$ cat src/rtl/regfile_sb.sv
// Register file with two combinational read ports, one write port, optional write-to-read
// forwarding, optional hardwired-zero r0 and a per-register pending-write scoreboard.
module regfile_sb #(
    parameter int unsigned DATA_WIDTH = 32,
    parameter int unsigned ADDR_WIDTH = 5,
    parameter bit          ZERO_REG   = 1'b1,
    parameter bit          BYPASS     = 1'b1
) (
    input  logic                  clk,
    input  logic                  reset,
    input  logic                  write,
    input  logic [ADDR_WIDTH-1:0] write_addr,
    input  logic [DATA_WIDTH-1:0] write_data,
    input  logic                  reserve,
    input  logic [ADDR_WIDTH-1:0] reserve_addr,
    input  logic [ADDR_WIDTH-1:0] read_addr1,
    input  logic [ADDR_WIDTH-1:0] read_addr2,
    output logic [DATA_WIDTH-1:0] read_data1,
    output logic [DATA_WIDTH-1:0] read_data2,
    output logic                  busy1,
    output logic                  busy2,
    output logic [ADDR_WIDTH:0]   pending_count
);

    localparam int unsigned DEPTH = 2 ** ADDR_WIDTH;
    localparam logic [ADDR_WIDTH:0] COUNT_ONE = {{ADDR_WIDTH{1'b0}}, 1'b1};

    logic [DATA_WIDTH-1:0] regs_q [DEPTH];
    logic [DEPTH-1:0]      pending_q, pending_d;
    logic [ADDR_WIDTH:0]   count_q, count_d;
    logic                  wr_en, rsv_en, cnt_inc, cnt_dec;

    logic [ADDR_WIDTH-1:0] raddr [2];
    logic [DATA_WIDTH-1:0] rdata [2];
    logic                  rbusy [2];

    assign wr_en  = write && !(ZERO_REG && (write_addr == '0));
    assign rsv_en = reserve && !(ZERO_REG && (reserve_addr == '0));

    // Reserve is applied after the write clear so a same-address re-reservation wins.
    always_comb begin
        pending_d = pending_q;
        if (wr_en) begin
            pending_d[write_addr] = 1'b0;
        end
        if (rsv_en) begin
            pending_d[reserve_addr] = 1'b1;
        end
    end

    assign cnt_inc = rsv_en && !pending_q[reserve_addr];
    assign cnt_dec = wr_en && pending_q[write_addr] && !(rsv_en && (reserve_addr == write_addr));

    always_comb begin
        count_d = count_q;
        if (cnt_inc && !cnt_dec) begin
            count_d = count_q + COUNT_ONE;
        end else if (!cnt_inc && cnt_dec) begin
            count_d = count_q - COUNT_ONE;
        end
    end

    always_ff @(posedge clk or posedge reset) begin
        if (reset) begin
            pending_q <= '0;
            count_q   <= '0;
        end else begin
            pending_q <= pending_d;
            count_q   <= count_d;
        end
    end

    always_ff @(posedge clk or posedge reset) begin
        if (reset) begin
            for (int unsigned i = 0; i < DEPTH; i++) begin
                regs_q[i] <= '0;
            end
        end else if (wr_en) begin
            regs_q[write_addr] <= write_data;
        end
    end

    assign raddr[0] = read_addr1;
    assign raddr[1] = read_addr2;

    // A forwarded operand is never busy: its data is on the write port this cycle.
    always_comb begin
        for (int p = 0; p < 2; p++) begin
            rdata[p] = '0;
            rbusy[p] = 1'b0;
            if (!reset && !(ZERO_REG && (raddr[p] == '0))) begin
                if (BYPASS && wr_en && (write_addr == raddr[p])) begin
                    rdata[p] = write_data;
                end else begin
                    rdata[p] = regs_q[raddr[p]];
                    rbusy[p] = pending_q[raddr[p]];
                end
            end
        end
    end

    assign read_data1    = rdata[0];
    assign read_data2    = rdata[1];
    assign busy1         = rbusy[0];
    assign busy2         = rbusy[1];
    assign pending_count = count_q;

endmodule

$ cat config.mk
export PLATFORM = asap7
export DESIGN_NAME = regfile_sb
export DESIGN_NICKNAME = d
export VERILOG_FILES = /design/src/rtl/regfile_sb.sv
export SDC_FILE = /design/constraint.sdc
export NUM_CORES = 2
export LEC_CHECK = 0
export BUFFER_PORTS_ARGS = -buffer_cell BUFx2_ASAP7_75t_R
export CAP_MARGIN = 20
export CELL_PAD_IN_SITES_DETAIL_PLACEMENT = 0
export CELL_PAD_IN_SITES_GLOBAL_PLACEMENT = 2
export CORE_MARGIN = 2
export CORE_UTILIZATION = 39
export CORNER = TC
export DETAILED_ROUTE_END_ITERATION = 12
export PLACE_DENSITY_LB_ADDON = 0.1
export SYNTH_ARGS = -nofsm -noshare
export SYNTH_HDL_FRONTEND = slang
export SYNTH_SLANG_ARGS = --single-unit
export TNS_END_PERCENT = 100
$ cat constraint.sdc
# times in ps, capacitances in fF
create_clock -name clk -period 4740 [get_ports clk]
set_input_delay 711 -clock clk [delete_from_list [all_inputs] [get_ports clk]]
set_output_delay 711 -clock clk [all_outputs]
set_load 5 [all_outputs]
== Yosys cells after proc, flatten, opt, wreduce, memory -nomap -nowiden ==
Cells that the tools add are included.

* Add/sub/neg operators: 2
* $lt $le $gt $ge: 10
* Eq/ne operators: 3
* Mux-type cells: 33
* Bitwise logic cells: 6
* Reduce and logical (&&, ||, !) cells: 29

{| class="wikitable"
|+ Operators by type and width
! operator !! count
|-
| $bwmux 1024 || 1
|-
| $mux 32 || 11
|-
| $bmux 32 s5 || 2
|-
| $demux 32 s5 || 1
|-
| $and 32x32->32 || 1
|-
| $not 32->32 || 1
|-
| $or 32x32->32 || 1
|-
| $lt 5x6->1 const B || 4
|-
| $bmux 1 s5 || 4
|-
| $logic_not 5->1 || 4
|-
| $ge 6x6->1 const B || 3
|-
| $not 5->6 || 3
|-
| $eq 5x5->1 || 3
|-
| $logic_and 1x1->1 || 15
|-
| $mux 6 || 2
|-
| $demux 1 s5 || 2
|-
| $ge 5x1->1 const B || 2
|-
| $mux 1 || 10
|-
| $logic_not 1->1 || 9
|-
| $add 6x1->6 const B || 1
|-
| $lt 6x1->1 const B || 1
|-
| $sub 6x1->6 const B || 1
|-
| $reduce_bool 2->1 || 1
|}

* Flip-flop bits (word level): 1,062
* Output and inout port bits: 72

== Longest topological paths before layout ==
* Word-level depth: 9
* Depth in mapped cells: 13

== Worst setup path before layout ==
Ideal clock, no wire load.

* Kind: input port to output port
* From: input reset
* To: output read_data2[19]
* Arrival time: 4,372.4 ps
* Required time: 4,029.0 ps
* Path slack: -343.4 ps
* Cell stages on the path: 5
* Path buffers: 1
* Cell sequence: INVx1 > OA21x2 > AND2x2 > BUFx2 > AO32x1

* Longest elaborated chain between the ends: 3

{| class="wikitable"
|+ Ends and longest elaborated chain
! item !! line !! text
|-
| from (decl) || 10 || <nowiki>input logic reset,</nowiki>
|-
| $logic_not 1->1 || 91 || <nowiki>if (!reset && !(ZERO_REG && (raddr[p] == '0))) begin</nowiki>
|-
| $logic_and 1x1->1 || 91 ||
|-
| $mux 32 || 91 ||
|-
| to (decl) || 19 || <nowiki>output logic [DATA_WIDTH-1:0] read_data2,</nowiki>
|}

No other way between the ends.

== Worst setup path after layout ==
* From: input read_addr2[0]
* To: output read_data2[27]

* Longest elaborated chain between the ends: 6

{| class="wikitable"
|+ Ends and longest elaborated chain
! item !! line !! text
|-
| from (decl) || 17 || <nowiki>input logic [ADDR_WIDTH-1:0] read_addr2,</nowiki>
|-
| $not 5->6 (implied by the code) || 95 || <nowiki>rdata[p] = regs_q[raddr[p]];</nowiki>
|-
| $bmux 32 s5 || 95 ||
|-
| $mux 32 (implied by the code) (2 in a row) || 95 ||
|-
| $mux 32 || 92 || <nowiki>if (BYPASS && wr_en && (write_addr == raddr[p])) begin</nowiki>
|-
| $mux 32 * || 91 ||
|}

Every way passes the cells marked *; elsewhere a longest branch is shown, timed or not. The select of a mux whose other input is x is not followed.

==> Flow_metrics.wiki <==
{| class="wikitable"
! Metric !! Value
|-
| Clk sink count || 1029
|-
| Register clock-pin slew on the reported worst setup and hold paths || 15 ps
|-
| Deepest clock path buffer count || 3
|-
| Core area || 2510 um^2
|-
| I/O Buffers || 127
|-
| Finish-stage setup viols || 0
|-
| Global placer's final weighted congestion || 0.581
|-
| M2 Routed Length || 14300 um
|-
| Sequential cell area fraction in the yosys report || 39.4%
|-
| Total count of hold-check failures in the final report || 0
|-
| Kind of path behind the tightest hold check || register to register
|-
| Simple-gate portion of the synthesized area || 18.6%
|-
| Filler Cells Inserted || 13100
|-
| Launching element type of the critical path || primary input
|-
| Net switching power figure || 0.286 mW
|-
| Post-synthesis async set-or-reset flop share || 100%
|-
| First-pass GRT wire length || 50900 um
|-
| Nets || 8327
|-
| Overall die height || 54.4 um
|-
| Slew at the pin closest to its max-slew limit || 310 ps
|-
| Pwr/cell area || 877 nW/um^2
|-
| DRC errors left || 0
|-
| DRC violation total after the first TritonRoute iteration || 2632
|-
| Area growth from synthesis to layout || 6.59%
|-
| Count of hold-fix buffers inserted at cts || 0
|-
| Area of the multi-input gates || 510 um^2
|-
| Die extent in x || 54.4 um
|-
| DR WL M3 || 18100 um
|-
| Number of rows in the core area || 185
|-
| Xor/xnor share of the synthesized area || 0.346%
|-
| Minimum clock period || 2114 ps
|-
| Number of max-cap violations || 0
|-
| Number of iterations in the first detailed-routing pass || 5
|-
| Prevailing post-synth register cell || DFFASRHQNx1_ASAP7_75t_R
|-
| Highest achievable clock rate || 0.473 GHz
|-
| FF/Latch Area || 390 um^2
|-
| Pin count of the biggest net entering global routing || 160
|-
| Final core utilization || 42.0%
|-
| Fraction of layout instances using a drive strength above 1 || 32.1%
|-
| M4 wire length || 5020 um
|-
| Maximum clock skew at final layout || 6.34 ps
|-
| Worst setup slack after layout || 2626 ps
|-
| Diode count || 0
|-
| Setup CP Type || primary input to output port
|-
| Compound-cell area share of the yosys netlist || 32.6%
|-
| Clock power frac || 29.1%
|-
| Area of the die || 2960 um^2
|-
| Vias in the first global route || 67100
|-
| Number of synthesized register bits || 1029
|-
| Internal power summed over all cells || 0.639 mW
|-
| Fraction of post-synthesis cell area in the top cell type by area || 39.4%
|-
| Number of nets with antenna violations after detailed routing || 0
|-
| Number of buffers added for setup after CTS || 0
|-
| Total half-perimeter wirelength after legalization and detailed placement || 20800 um
|-
| CP max FO || 107
|-
| Clock tree from TritonCTS || built
|-
| Synthesized-area fraction occupied by adder cells || 0.0206%
|-
| Overall Global Routing Usage || 14.7%
|-
| Combinational group share of total power || 32.6%
|-
| Post-CTS sizing || 0
|-
| Via-to-Cell Ratio || 9.43
|-
| WP data required || 4029 ps
|-
| CP Data Arrival Time || 1403 ps
|-
| Dominant cell by count in the synthesized netlist || NAND2x1_ASAP7_75t_R
|-
| Final period util || 44.6%
|-
| Dominant cells by area after synthesis || DFFASRHQNx1_ASAP7_75t_R, NAND2x1_ASAP7_75t_R, OA21x2_ASAP7_75t_R
|-
| Cell accounting for the most synthesized area || DFFASRHQNx1_ASAP7_75t_R
|-
| Leakage Power || 723 nW
|-
| Number of max-slew violations in the final report || 0
|-
| Average detailed-routed wire length per instance || 4.27 um
|-
| Total overflow reported by the global router || 0
|-
| I/O pin count || 128
|-
| Synthesized instance count || 7702
|-
| Sequential share of power || 38.2%
|-
| Count of synthesis-stage warnings from yosys || 1
|-
| Worst vdd ir || 0.391 mV
|-
| Status || complete, no violations
|-
| Worst max-slew margin expressed relative to the limit || 3.04%
|-
| Setup Slack @ Placement || 2667 ps
|-
| Ranking of synthesized cells by instance count || NAND2x1_ASAP7_75t_R, OA21x2_ASAP7_75t_R, DFFASRHQNx1_ASAP7_75t_R, OA211x2_ASAP7_75t_R, BUFx2_ASAP7_75t_R
|-
| Initial core utilization || 39.4%
|-
| Kind of end point of the critical path || output port
|-
| Final wirelength || 37900 um
|-
| Clock insertion delay at the later pin of the skew report || 101 ps
|-
| Max H-tree Level || 3
|-
| Main combinational cell family by area after synthesis || compound AO/OA/AOI/OAI gates
|-
| RSZ-0062 raised after global routing || false
|-
| Root buffer cell || BUFx16f_ASAP7_75t_R
|-
| Via count || 83700
|-
| Clock buffer count from CTS || 68
|-
| Synth cell types || 39
|-
| Post-Synthesis Mean Instance Area || 0.128 um^2
|-
| Setup TNS || 0 ps
|-
| Cell Area, Synth || 990 um^2
|-
| Sw Ratio || 30.9%
|}
==> critical path: stages <==
cell,delay (ps)
BUFx8_ASAP7_75t_R,30
BUFx10_ASAP7_75t_R,48
BUFx3_ASAP7_75t_R,92
BUFx3_ASAP7_75t_R,99
BUFx6f_ASAP7_75t_R,66
NAND2x1_ASAP7_75t_R,18
OA211x2_ASAP7_75t_R,47
OR3x1_ASAP7_75t_R,31
AND3x1_ASAP7_75t_R,21
OR3x1_ASAP7_75t_R,29
AO32x1_ASAP7_75t_R,34
BUFx2_ASAP7_75t_R,31
==> metrics by stage <==
stage                     cell area (um^2)  hold WS, ps  total power, mW  cells
after global routing                  1050         57.7            0.950   8876
after floorplan                       1030         55.4            0.625   8730
after detailed placement              1020         57.4            0.656   8753
final                                 1050         57.0            0.925   8876
after global placement                1020         57.4            0.654   8753
after CTS                             1050         57.1            0.923   8872
==> state kept, by name, summed over array words and instances, names as in the netlist <==
name	flops
pending_count	6
regs_q	992
pending_q	31
==> layout by cell type, fill, tap and decap left out, types with 34 or more instances in the layout <==
master / count
OA21x2_ASAP7_75t_R: 1186
AO21x1_ASAP7_75t_R: 771
NOR2x1_ASAP7_75t_R: 72
OA211x2_ASAP7_75t_R: 938
BUFx24_ASAP7_75t_R: 68
BUFx3_ASAP7_75t_R: 127
NAND2x1_ASAP7_75t_R: 1387
BUFx2_ASAP7_75t_R: 133
AO32x1_ASAP7_75t_R: 34
TIEHIx1_ASAP7_75t_R: 1029
AO221x1_ASAP7_75t_R: 48
OR3x1_ASAP7_75t_R: 366
AND2x2_ASAP7_75t_R: 59
DFFASRHQNx1_ASAP7_75t_R: 1029
INVx1_ASAP7_75t_R: 648
AND3x1_ASAP7_75t_R: 171
==> kinds of logic after synthesis <==
group,count (synthesis)
XOR/XNOR,21
AO/OA/AOI/OAI,3075
AND/OR/NAND/NOR,2097
adder cells (fa/ha/maj),1
buffers and inverters,1478
flip-flops,1029
other,1
==> cell type report <==
cell class | instances | area share [%]
Sequential cell | 1029 | 37.0
Clock buffer | 108 | 3.39
Clock inverter | 11 | 0.0843
Timing Repair Buffer | 288 | 2.60
Tap cell | 557 | 1.54
Tie cell | 1029 | 4.27
Multi-Input combinational cell | 5194 | 48.4
Inverter | 660 | 2.78
==> routing by layer <==
layer / share of wire (%) / global-route usage [%]
M3: 48 / 29.5
M6: 0.0079 / 0
M7: 0 / 0
M5: 1.5 / 1.49
M2: 38 / 35.4
M4: 13 / 5.15
==> path summary, 6_finish.rpt <==
kind,slack [ps],cells past startpoint,start,to
max,2626,12,read_addr2[0],read_data2[27]
min,57,1,pending_q[17]$_DFF_PP0_,pending_q[17]$_DFF_PP0_
max reg2reg,4290,11,pending_q[7]$_DFF_PP0_,pending_count[4]$_DFFE_PP0P_
min reg2reg,57,1,pending_q[17]$_DFF_PP0_,pending_q[17]$_DFF_PP0_
max in group asynchronous,3713,5,reset,regs_q[791]$_DFFE_PP0P_
min in group asynchronous,631,2,reset,regs_q[137]$_DFFE_PP0P_
==> power by group through the flow <==
stage	Combinational [mW]	Clock [mW]	Sequential (mW)
6_report	0.302	0.270	0.354
4_1_cts	0.298	0.271	0.354
3_3_place_gp	0.296	0	0.359
5_1_grt	0.314	0.279	0.357
2_1_floorplan	0.264	0	0.361
3_5_place_dp	0.297	0	0.359
No activity file was read; power rests on OpenSTA's default activity.
